<file path="config.mk">
export PLATFORM = asap7
export DESIGN_NAME = ad73_sport_responder
export DESIGN_NICKNAME = d
export VERILOG_FILES = /design/src/rtl/ad73_pkg.sv /design/src/rtl/ad73_sclk_gen.sv /design/src/rtl/ad73_sport_responder.sv
export SDC_FILE = /design/constraint.sdc
export NUM_CORES = 1
export LEC_CHECK = 0
export ABC_AREA = 1
export BUFFER_PORTS_ARGS = -buffer_cell BUFx2_ASAP7_75t_R
export CORE_ASPECT_RATIO = 0.9
export CORE_MARGIN = 1.2
export CORE_UTILIZATION = 59
export CORNER = BC
export CTS_BUF_LIST = BUFx16f_ASAP7_75t_R
export CTS_CLUSTER_DIAMETER = 20
export CTS_CLUSTER_SIZE = 20
export DETAILED_ROUTE_END_ITERATION = 10
export GPL_TIMING_DRIVEN = 0
export PLACE_DENSITY = 0.85
export SYNTH_ARGS = -nofsm -noshare
export SYNTH_HDL_FRONTEND = slang
export SYNTH_SLANG_ARGS = --single-unit
</file>
<file path="constraint.sdc">
# times in ps, capacitances in fF
create_clock -name clk -period 255 [get_ports clk]
set_input_delay 0 -clock clk [delete_from_list [all_inputs] [get_ports clk]]
set_output_delay 0 -clock clk [all_outputs]
set_load 2 [all_outputs]
</file>
<file path="src/rtl/ad73_pkg.sv">
// Shared definitions for the AD73-class serial port responder: control-word
// field positions, register-file geometry and the port state enum.
package ad73_pkg;

  localparam int CR_COUNT = 8;
  localparam int WORD_W   = 16;

  localparam int MODE_BIT = 15;
  localparam int WR_BIT   = 14;
  localparam int ADDR_MSB = 10;
  localparam int ADDR_LSB = 8;
  localparam int DATA_MSB = 7;
  localparam int DATA_LSB = 0;

  typedef enum logic {
    PROGRAM = 1'b0,
    DATA    = 1'b1
  } state_t;

endpackage

</file>
<file path="src/rtl/ad73_sclk_gen.sv">
// Serial clock generator: divides clk by 2*SCLK_DIV, freezes while se is low
// and flags the clk cycle in which SCLK rises or falls.
module ad73_sclk_gen #(
  parameter int SCLK_DIV = 2
) (
  input  logic clk,
  input  logic rst_l,
  input  logic se,
  output logic sclk,
  output logic rise_stb,
  output logic fall_stb
);

  localparam int CW = (SCLK_DIV > 1) ? $clog2(SCLK_DIV) : 1;
  localparam logic [CW-1:0] DIV_LAST = CW'(SCLK_DIV - 1);

  logic [CW-1:0] div_cnt;
  logic          toggle;

  // Strobes coincide with the clk edge that flips SCLK, so the consumer
  // updates on exactly the same edge as the serial clock.
  assign toggle   = se && (div_cnt == DIV_LAST);
  assign rise_stb = toggle && !sclk;
  assign fall_stb = toggle && sclk;

  always_ff @(posedge clk or negedge rst_l) begin
    if (!rst_l) begin
      div_cnt <= '0;
      sclk    <= 1'b0;
    end else if (se) begin
      if (toggle) begin
        div_cnt <= '0;
        sclk    <= ~sclk;
      end else begin
        div_cnt <= div_cnt + 1'b1;
      end
    end
  end

endmodule

</file>
<file path="src/rtl/ad73_sport_responder.sv">
// Codec-side model of an AD73-class serial port for controller loopback.
// Optional readback of CR[addr] on WR=0 words: macro ADC_RESP_READBACK_EN.
module ad73_sport_responder
  import ad73_pkg::*;
#(
  parameter int SCLK_DIV     = 2,
  parameter int FRAME_PERIOD = 32
) (
  input  logic              clk,
  input  logic              rst_l,
  input  logic              SE,
  output logic              SCLK,
  output logic              SDOFS,
  output logic              SDO,
  input  logic              SDIFS,
  input  logic              SDI,
  input  logic [WORD_W-1:0] sample_i,
  output logic              sample_ack_o,
  output logic [WORD_W-1:0] rx_word_o,
  output logic              rx_valid_o,
  output logic [63:0]       reg_file_o,
  output logic              data_mode_o
);

  localparam int FCW = $clog2(FRAME_PERIOD);
  localparam logic [FCW-1:0] FRAME_LAST = FCW'(FRAME_PERIOD - 1);

  logic              rise_stb;
  logic              fall_stb;
  logic              frame_start;
  state_t            state;
  logic              data_pending;
  logic [FCW-1:0]    frame_cnt;
  logic [WORD_W-1:0] tx_shift;
  logic [WORD_W-1:0] tx_next;
  logic [WORD_W-2:0] rx_shift;
  logic [WORD_W-1:0] rx_full;
  logic [3:0]        rx_cnt;
  logic [7:0]        cr [CR_COUNT];
`ifdef ADC_RESP_READBACK_EN
  logic              rb_pending;
  logic [WORD_W-1:0] rb_word;
`endif

  ad73_sclk_gen #(
    .SCLK_DIV (SCLK_DIV)
  ) u_sclk_gen (
    .clk      (clk),
    .rst_l    (rst_l),
    .se       (SE),
    .sclk     (SCLK),
    .rise_stb (rise_stb),
    .fall_stb (fall_stb)
  );

  assign frame_start = fall_stb && (frame_cnt == '0);
  assign rx_full     = {rx_shift, SDI};
  assign data_mode_o = (state == DATA);

  always_comb begin
    tx_next = rx_word_o;
`ifdef ADC_RESP_READBACK_EN
    if (rb_pending) tx_next = rb_word;
`endif
    if (state == DATA) tx_next = sample_i;
  end

  always_comb begin
    reg_file_o = '0;
    for (int i = 0; i < CR_COUNT; i++) reg_file_o[8*i +: 8] = cr[i];
  end

  // Receive shifter, control-word decode and state. A SDIFS pulse always
  // restarts the capture so the newest frame wins.
  always_ff @(posedge clk or negedge rst_l) begin
    if (!rst_l) begin
      state        <= PROGRAM;
      data_pending <= 1'b0;
      rx_shift     <= '0;
      rx_cnt       <= '0;
      rx_word_o    <= '0;
      rx_valid_o   <= 1'b0;
      for (int i = 0; i < CR_COUNT; i++) cr[i] <= '0;
`ifdef ADC_RESP_READBACK_EN
      rb_pending   <= 1'b0;
      rb_word      <= '0;
`endif
    end else begin
      rx_valid_o <= 1'b0;
      if (rise_stb) begin
        if (SDIFS) begin
          rx_shift <= {{(WORD_W-2){1'b0}}, SDI};
          rx_cnt   <= 4'd1;
        end else if (rx_cnt != '0) begin
          rx_shift <= rx_full[WORD_W-2:0];
          if (rx_cnt == 4'd15) begin
            rx_cnt     <= '0;
            rx_word_o  <= rx_full;
            rx_valid_o <= 1'b1;
            if (state == PROGRAM && rx_full[WR_BIT]) begin
              cr[rx_full[ADDR_MSB:ADDR_LSB]] <= rx_full[DATA_MSB:DATA_LSB];
              if (rx_full[MODE_BIT]) data_pending <= 1'b1;
            end
`ifdef ADC_RESP_READBACK_EN
            if (state == PROGRAM && !rx_full[WR_BIT]) begin
              rb_pending <= 1'b1;
              rb_word    <= {rx_full[WORD_W-1:8], cr[rx_full[ADDR_MSB:ADDR_LSB]]};
            end
`endif
          end else begin
            rx_cnt <= rx_cnt + 4'd1;
          end
        end
      end
      // Mode change and readback are consumed at the frame boundary; the TX
      // word for that frame was already chosen from the old state.
      if (frame_start) begin
        if (data_pending) state <= DATA;
        data_pending <= 1'b0;
`ifdef ADC_RESP_READBACK_EN
        rb_pending   <= 1'b0;
`endif
      end
    end
  end

  // Frame counter and transmit shifter, advancing on SCLK falling edges only.
  always_ff @(posedge clk or negedge rst_l) begin
    if (!rst_l) begin
      frame_cnt    <= '0;
      tx_shift     <= '0;
      SDOFS        <= 1'b0;
      SDO          <= 1'b0;
      sample_ack_o <= 1'b0;
    end else begin
      sample_ack_o <= 1'b0;
      if (fall_stb) begin
        frame_cnt <= (frame_cnt == FRAME_LAST) ? '0 : frame_cnt + 1'b1;
        SDOFS     <= frame_start;
        if (frame_start) begin
          SDO          <= tx_next[WORD_W-1];
          tx_shift     <= {tx_next[WORD_W-2:0], 1'b0};
          sample_ack_o <= (state == DATA);
        end else if (frame_cnt < FCW'(WORD_W)) begin
          SDO      <= tx_shift[WORD_W-1];
          tx_shift <= {tx_shift[WORD_W-2:0], 1'b0};
        end else begin
          SDO <= 1'b0;
        end
      end
    end
  end

endmodule

</file>
==> results of run 1 <==
worst paths after layout:
kind / endpoint / cells past startpoint
worst max-delay path: reg_file_o[7] / 7
worst min-delay path: reg_file_o[48] / 4
worst max register to register: reg_file_o[7] / 7
worst min register to register: data_mode_o / 1
max in group asynchronous: reg_file_o[63] / 7
min in group asynchronous: tx_shift[4] / 6
metal layers:
| layer | up-vias | track usage (%) |
|---|---|---|
| M6 | 0 | 0 |
| M4 | 78 | 3.11 |
| M2 | 3933 | 25.6 |
| M5 | 0 | 2.84 |
| M7 | - | 0 |
| M3 | 476 | 21.6 |
| M1 | 2699 | - |
placed cells by master, fill, tap and decap left out:
cell	netlist	routed
TIEHIx1	1	127
BUFx2	14	153
AOI211x1	1	1
OAI21x1	105	105
AO21x1	50	50
BUFx4f	6	6
AND2x2	11	11
OAI22x1	2	2
XNOR2x2	3	3
OR4x1	1	1
BUFx5	1	1
NAND3x2	2	2
DFFASRHQNx1	127	127
BUFx3	17	18
AOI21x1	13	13
INVx1	111	113
NAND2x1	82	82
NOR2x2	3	3
NOR2x1	45	45
BUFx16f	0	19
INVx3	3	6
OA21x2	11	11
NOR3x1	11	11
AND3x1	12	12
NOR3x2	1	1
NAND3x1	57	57
INVx4	4	7
INVx2	4	11
OR3x1	2	2
AND4x1	1	1
BUFx6f	5	5
NAND2x2	3	3
XOR2x2	3	3
worst max-delay path: cells and delay by family (launching register included):
| kind | cells | cell delay [ps] |
|---|---|---|
| compound gates | 1 | 11 |
| buf+inv | 2 | 47 |
| flops | 1 | 52 |
| simple gates | 4 | 78 |
cells in the mapped netlist (12+ instances only):
cell,n,area [um^2]
DFFASRHQNx1,127,48.1
INVx1,111,4.86
OAI21x1,105,12.2
NAND2x1,82,7.17
NAND3x1,57,9.14
AO21x1,50,4.37
NOR2x1,45,3.94
BUFx3,17,1.49
BUFx2,14,1.02
AOI21x1,13,1.52
AND3x1,12,1.05
state kept, by name, summed over array words and instances (netlist names), 4 cells and up:
| name | cells |
|---|---|
| reg_file_o | 64 |
| rx_word_o | 16 |
| rx_shift | 15 |
| tx_shift | 15 |
| frame_cnt | 5 |
| rx_cnt | 4 |
layout make-up:
class                      instances  area (um^2)  share of cell area, %
buffer                            43         4.05                   3.11
tie                              127         5.55                   4.27
multi-input combinational        419         46.8                   36.0
timing repair buffer             142         10.9                   8.34
clock inverter                    15        0.977                  0.750
tap                               92         2.68                   2.06
clock buffer                      17         5.45                   4.19
inverter                         122         5.66                   4.34
sequential                       127         48.1                   37.0
cells by family after synthesis:
family / share of synthesized area (%)
AND/OR/NAND/NOR: 25.0
AO/OA/AOI/OAI: 18.8
XOR/XNOR: 0.919
flip-flops: 46.0
buffers and inverters: 9.27
other: 0.0418
power breakdown:
group	internal [mW]	leakage (nW)	switching, mW
combinational	0.223	48.3	0.355
clock	0.629	6.15	0.363
sequential	0.624	13.2	0.0732
total	1.48	67.6	0.792
metrics by stage:
stage	hold slack (ps)	cell area (um^2)	setup WS (ps)	cells	total power [mW]
3_5_place_dp	13.5	121	48.2	1037	1.26
3_3_place_gp	19.9	121	49.4	1035	1.25
2_1_floorplan	-16.9	110	65.7	838	1.17
5_1_grt	0.274	130	35.7	1104	2.32
6_report	1.86	130	42.0	1104	2.27
4_1_cts	0.380	130	44.1	1104	2.27
what timing repair did:
action                                 4_1_cts  5_1_grt
endpoints found under the hold margin       74        0
setup endpoints to repair                    0        0
hold buffers                                35        0
setup buffers                                0        0
==> qor.csv, run 1 <==
metric,value,unit
outcome,"finished, final reports clean",
share of post-route cells with drive strength above 1,26.0,%
Antenna Violating Nets Remaining,0,
root buffer cell,BUFx16f,
# port buffers,105,
min cycle time layout,213,ps
CP Capture Type,flip-flop,
final design utilization,75.0,%
WL/cell,1.94,um
# fillers,840,
Worst EP required,285,ps
Die Span X,16.4,um
number of detailed-route iterations in the first pass,4,
Worst Clk Skew,5.91,ps
latest clock arrival within the worst-skew pair,48,ps
IO Pins,107,
worst-margin pin slew,125,ps
RSZ-0062 raised after global routing,false,
Setup Crit Path Kind,flip-flop to flip-flop,
nets,1020,
Synth Flop Type,DFFASRHQNx1,
worst-path cell with the longest stage delay,DFFASRHQNx1,
Slew Limit Fails,0,
M2 WL,758,um
Initial DRC Count,142,
number of distinct library cells after synthesis,32,
routability cong.,0.564,
Post-Route WL,2140,um
Die ar.,247,um^2
clk sinks,127,
Maximum Capacitance Violations,0,
post-route setup TNS,0,ps
M3 WL,1090,um
Clock transition at path regs,10,ps
wire length on M4,228,um
GRT Total Usage,10.9,%
Area Overhead vs Synth,24.3,%
final hold vios,0,
"reg-to-reg slack, setup",42,ps
post-CTS sizing,0,
Critical Path Start Type,flip-flop,
DR top layer,M5,
Worst path max stage delay,52,ps
Yosys warnings,1,
die height,15.0,um
Async SR Flop Fraction,100,%
CP arrival,243,ps
"Avg Cell Area, Syn",0.147,um^2
"Seq/Total Area, Yosys",46.0,%
deepest clock path buffer count,2,
Hold/Removal Path Class,input port to flip-flop,
Core Area,174,um^2
initial core utilization,60.3,%
drt via density,6.51,
routed vias,7186,
# DRC,0,
first-pass GRT wire length,3400,um
synthesized cell area,105,um^2
number of buffers created by CTS,17,
hold_sp,SDI,
headroom to the max-slew limit,61.0,%
Crit Path Max Fanout,10,
H-tree levels,4,
Final Setup Violations,0,
Mapped Cells,712,
P_leak,67.6,nW
largest net degree at the start of global routing,55,
diode count,0,
part of the cycle the worst path needs,83.5,%
register bit total from synthesis,127,
Max IR drop VDD,0.00824,V
DP HPWL,1540,um
number of global-route vias before repair,6654,
critical path startpoint,u_sclk_gen.div_cnt,
grt ovf,0,
# rows,46,
cells along the critical path,NOR2x2 > NAND2x2 > INVx3 > NAND3x2 > BUFx3 > OAI21x1 > NAND2x1,
worst r2r src,u_sclk_gen.div_cnt,
CTS tree,done,
FMAX,4690,MHz
Power Dens Cells,17400,nW/um^2
Power figures use the tool's default switching activity.
==> run 2: changes to the inputs <==
==> constraint.sdc (replaced) <==
# times in ps, capacitances in fF
create_clock -name clk -period 201 [get_ports clk]
set_input_delay 0 -clock clk [delete_from_list [all_inputs] [get_ports clk]]
set_output_delay 0 -clock clk [all_outputs]
set_load 2 [all_outputs]
==> qor.csv, run 2 (synthesis results as in run 1) <==
metric,value,unit
Post-Route WL,2170,um
worst r2r src,frame_cnt[0],
number of detailed-route iterations in the first pass,4,
root buffer cell,BUFx16f,
part of the cycle the worst path needs,98.0,%
FMAX,5070,MHz
Power Dens Cells,22000,nW/um^2
Area Overhead vs Synth,25.8,%
largest net degree at the start of global routing,55,
GRT Total Usage,10.9,%
clock power share,43.4,%
"commonest cells after routing, fill and taps aside","BUFx2 (151), DFFASRHQNx1 (127), TIEHIx1 (127)",
Critical Path Start Type,flip-flop,
RSZ-0062 raised after global routing,true,
Worst Clk Skew,5.84,ps
diode count,0,
Crit Path Max Fanout,7,
routed vias,7243,
Initial DRC Count,133,
Switch Pwr,1.01,mW
latest clock arrival within the worst-skew pair,48,ps
final worst slack,3.94,ps
final hold vios,0,
IO Pins,107,
CP arrival,227,ps
grt ovf,0,
nets,1032,
final cell count without fillers,1116,
Placement Cell Area,121,um^2
M3 WL,1100,um
first-pass GRT wire length,3430,um
Hold/Removal Path Class,input port to flip-flop,
min cycle time layout,197,ps
Final Setup Violations,0,
"most common cell after layout, fill and taps aside",BUFx2,
Logic pwr share,26.4,%
worst-margin pin slew,124,ps
DP HPWL,1540,um
pre-CTS setup slack,-5.83,ps
CP Capture Type,flip-flop,
number of buffers created by CTS,17,
M2 WL,768,um
Antenna Violating Nets Remaining,0,
# DRC,0,
Max IR drop VDD,0.0105,V
Die ar.,247,um^2
Setup Crit Path Kind,flip-flop to flip-flop,
CP top delay family,simple AND/OR/NAND/NOR gates,
routability cong.,0.564,
part of the power in registers,30.2,%
WL/cell,1.94,um
# port buffers,105,
critical path startpoint,frame_cnt[0],
# rows,46,
deepest clock path buffer count,2,
outcome,"finished, final reports clean",
Slew Limit Fails,0,
cells along the critical path,AND2x2 > NAND2x1 > INVx1 > NAND2x1 > INVx1 > OAI22x1,
Worst path max stage delay,50,ps
number of global-route vias before repair,6716,
Clock transition at path regs,11,ps
worst-path cell with the longest stage delay,DFFASRHQNx1,
dpl cells,1037,
share of post-route cells with drive strength above 1,27.0,%
P_leak,70.1,nW
drt via density,6.49,
switch share,34.9,%
die height,15.0,um
internal power,1.89,mW
final design utilization,75.8,%
Core Area,174,um^2
max reg flops,64,
Worst EP required,231,ps
wire length on M4,229,um
CTS tree,done,
CP bufs+invs,2,
H-tree levels,4,
clk sinks,127,
Final Cell Area,132,um^2
headroom to the max-slew limit,61.3,%
initial core utilization,60.3,%
Die Span X,16.4,um
hold_sp,SDI,
Maximum Capacitance Violations,0,
==> run 2: cell count changes in the layout (fill, tap and decap cells not counted), sizes merged <==
cell and change:
BUF +12
==> run 2: area by class of cell <==
| class | instances | area [um^2] |
|---|---|---|
| Clock inverter | 15 | 0.977 |
| Clock buffer | 17 | 5.45 |
| Fill cell | 830 | 42.0 |
| Multi-Input combinational cell | 419 | 47.0 |
| Sequential cell | 127 | 48.1 |
| Timing Repair Buffer | 155 | 12.0 |
| Inverter | 122 | 5.67 |
| Tie cell | 127 | 5.55 |
| Tap cell | 92 | 2.68 |
| Buffer | 42 | 4.24 |
==> run 2: tightest hold or removal path, stage by stage <==
cell and delay (ps):
BUFx2 11, BUFx2 27, NOR3x1 13, NOR2x1 7
==> run 2: final timing paths <==
kind,to,slack (ps),cells past startpoint
min in group asynchronous,tx_shift[4],9,6
hold reg to reg,data_mode_o,38,1
max in group asynchronous,reg_file_o[63],131,7
setup / recovery,data_pending,4,6
hold / removal,reg_file_o[48],1,4
setup reg to reg,data_pending,4,6
==> run 2: layer usage <==
metal	part of all wire (%)	vias to the layer above	global-route usage, %
M1	-	2722	-
M2	35	3927	25.8
M3	51	512	21.8
M4	11	82	3.11
M5	3.2	0	2.84
M6	0	0	0
M7	0	-	0
==> run 2: stage by stage <==
step	total power, mW	hold WS [ps]	TNS, ps
after floorplan	1.49	-16.9	0
after global placement	1.59	19.9	-72.9
after detailed placement	1.60	13.5	-94.6
after CTS	2.89	0.380	-1.60
after global routing	2.97	0.248	-5.07
final	2.90	1.32	0
==> run 2: what timing repair did <==
item,CTS,global route
gates cloned,0,1
hold endpoints to repair,74,0
resized for setup,4,9
pin swaps,1,11
endpoints found under the setup margin,68,84
hold buffers,34,0
setup buffers,5,8
==> run 2: power groups by stage <==
stage	clock, mW	combinational, mW	sequential (mW)
2_1_floorplan	0	0.601	0.884
3_3_place_gp	0	0.698	0.894
3_5_place_dp	0	0.710	0.894
4_1_cts	1.26	0.753	0.879
5_1_grt	1.30	0.798	0.881
6_report	1.26	0.768	0.877
==> run 3: changes to the inputs <==
--- a/config.mk
+++ b/config.mk
@@ -5,18 +5,17 @@
 export SDC_FILE = /design/constraint.sdc
 export NUM_CORES = 1
 export LEC_CHECK = 0
-export ABC_AREA = 1
 export BUFFER_PORTS_ARGS = -buffer_cell BUFx2_ASAP7_75t_R
 export CORE_ASPECT_RATIO = 0.9
 export CORE_MARGIN = 1.2
-export CORE_UTILIZATION = 59
+export CORE_UTILIZATION = 58
 export CORNER = BC
 export CTS_BUF_LIST = BUFx16f_ASAP7_75t_R
 export CTS_CLUSTER_DIAMETER = 20
 export CTS_CLUSTER_SIZE = 20
 export DETAILED_ROUTE_END_ITERATION = 10
 export GPL_TIMING_DRIVEN = 0
-export PLACE_DENSITY = 0.85
+export PLACE_DENSITY = 0.84
 export SYNTH_ARGS = -nofsm -noshare
 export SYNTH_HDL_FRONTEND = slang
 export SYNTH_SLANG_ARGS = --single-unit
==> qor.csv, run 3 <==
metric,value,unit
outcome,"finished, final reports clean",
pre-CTS setup slack,-13.0,ps
Initial DRC Count,159,
part of the cycle the worst path needs,99.9,%
DP HPWL,1530,um
Worst path max stage delay,56,ps
GRT Total Usage,11.2,%
min cycle time layout,201,ps
Antenna Violating Nets Remaining,0,
Final Setup Violations,0,
synth cell count leaders,"DFFASRHQNx1 (127), INVx1 (105), OA21x2 (82)",
Async SR Flop Fraction,100,%
post-route setup TNS,0,ps
first-pass GRT wire length,3300,um
nets,947,
latest clock arrival within the worst-skew pair,46,ps
largest net degree at the start of global routing,56,
CP Capture Type,flip-flop,
routability cong.,0.578,
P_leak,67.6,nW
die height,14.4,um
hold_ws,5.46,ps
top-count cell post-synth,DFFASRHQNx1,
CP arrival,230,ps
post-route total power,3.25,mW
Max IR drop VDD,0.0148,V
Die ar.,227,um^2
root buffer cell,BUFx16f,
deepest clock path buffer count,2,
"most common cell after layout, fill and taps aside",BUFx2,
synthesized cell area,92.8,um^2
H-tree levels,4,
Mapped Cells,637,
Synth Flop Type,DFFASRHQNx1,
# rows,43,
CP most frequent cell,OR3x2,
# DRC,0,
Post-Route WL,2070,um
Worst EP required,230,ps
top post-synthesis cells by area,"DFFASRHQNx1 (52%), OA21x2 (9.0%), OR4x1 (6.7%), INVx1 (4.9%), OAI21x1 (3.1%)",
share of post-route cells with drive strength above 1,37.6,%
number of global-route vias before repair,6688,
Power Dens Cells,27300,nW/um^2
Maximum Capacitance Violations,0,
Yosys warnings,1,
CTS tree,done,
Worst Clk Skew,4.04,ps
"commonest cells after routing, fill and taps aside","BUFx2 (166), DFFASRHQNx1 (127), TIEHIx1 (127)",
diode count,0,
worst-path cell with the longest stage delay,DFFASRHQNx1,
final hold vios,0,
WL/cell,2.02,um
routed vias,7282,
RSZ-0062 raised after global routing,true,
register bit total from synthesis,127,
grt ovf,0,
Synth area leader,DFFASRHQNx1,
number of detailed-route iterations in the first pass,4,
initial core utilization,60.2,%
drt via density,7.10,
Crit Path Max Fanout,10,
clk sinks,127,
Setup Crit Path Kind,flip-flop to flip-flop,
number of buffers created by CTS,17,
max reg flops,64,
Area Overhead vs Synth,28.2,%
"Seq/Total Area, Yosys",51.9,%
final design utilization,77.2,%
number of distinct library cells after synthesis,31,
"Avg Cell Area, Syn",0.146,um^2
# port buffers,105,
Hold/Removal Path Class,input port to flip-flop,
Clock transition at path regs,9,ps
IO Pins,107,
headroom to the max-slew limit,70.2,%
final worst slack,0.253,ps
FMAX,4980,MHz
Die Span X,15.7,um
# fillers,713,
Slew Limit Fails,0,
Core Area,154,um^2
cells along the critical path,OR3x2 > OR3x2 > BUFx4f > OR5x1 > OAI21x1,
Critical Path Start Type,flip-flop,
Synth top area share,51.9,%
worst-margin pin slew,95.3,ps
-- run 3: area by class of cell --
class | instances | area (um^2) | area share (%)
plain buffers | 49 | 4.11 | 3.46
clock buffers | 17 | 5.45 | 4.58
clock inverters | 15 | 1.15 | 0.968
inverters | 107 | 4.72 | 3.97
multi-input cells | 352 | 36.1 | 30.3
flip-flops and latches | 127 | 48.1 | 40.5
well taps | 86 | 2.51 | 2.11
tie cells | 127 | 5.55 | 4.67
repair buffers | 145 | 11.3 | 9.48
-- run 3: path summary, 6_finish.rpt --
check                             start        endpoint  slack (ps)  cells past startpoint
hold / removal              sample_i[3]     tx_shift[4]           5                      6
min in group asynchronous         rst_l  reg_file_o[27]           7                      5
setup / recovery              rx_cnt[1]   reg_file_o[8]         0.3                      5
hold reg to reg            data_pending     data_mode_o          35                      1
setup reg to reg              rx_cnt[1]   reg_file_o[8]         0.3                      5
max in group asynchronous         rst_l    frame_cnt[2]         100                      7
-- run 3: logic make-up (layout without fill, tap and decap cells) --
kind of cell | Yosys count | after routing | share of synthesized area, %
compound gates | 153 | 153 | 17.2
simple gates | 194 | 194 | 20.5
xor+xnor | 5 | 5 | 0.864
flops | 127 | 127 | 51.9
other cells | 1 | 127 | 0.0471
buf+inv | 157 | 333 | 9.47
-- run 3: through the flow --
step | instance area (um^2) | std cells
floorplan | 98.3 | 763
global placement | 108 | 954
detailed placement | 109 | 956
CTS | 118 | 1021
global route | 119 | 1025
finish | 119 | 1025
-- run 3: worst max-delay path, delay by kind of cell (launching register included) --
kind,cells,cell delay [ps]
flops,1,56
compound gates,1,7
buf+inv,1,18
simple gates,3,101
-- run 3: per-layer routing --
| layer | routed length, um | up-vias | GRT usage, % |
|---|---|---|---|
| M6 | 0 | 0 | 0 |
| M2 | 662 | 3937 | 25.6 |
| M5 | 75 | 0 | 2.92 |
| M1 | - | 2608 | - |
| M4 | 299 | 91 | 3.84 |
| M3 | 1030 | 646 | 22.6 |
| M7 | 0 | - | 0 |
-- run 3: what timing repair did --
item,in CTS,in global routing
pin swaps,2,3
setup buffers,6,4
setup endpoints to repair,31,45
hold buffers,28,0
resized for setup,4,6
hold endpoints to repair,108,0
-- run 3: report_power, final --
| group | internal (mW) | switching [mW] |
|---|---|---|
| Clock | 0.806 | 0.476 |
| Sequential | 0.916 | 0.184 |
| Combinational | 0.362 | 0.502 |
| Total | 2.08 | 1.16 |
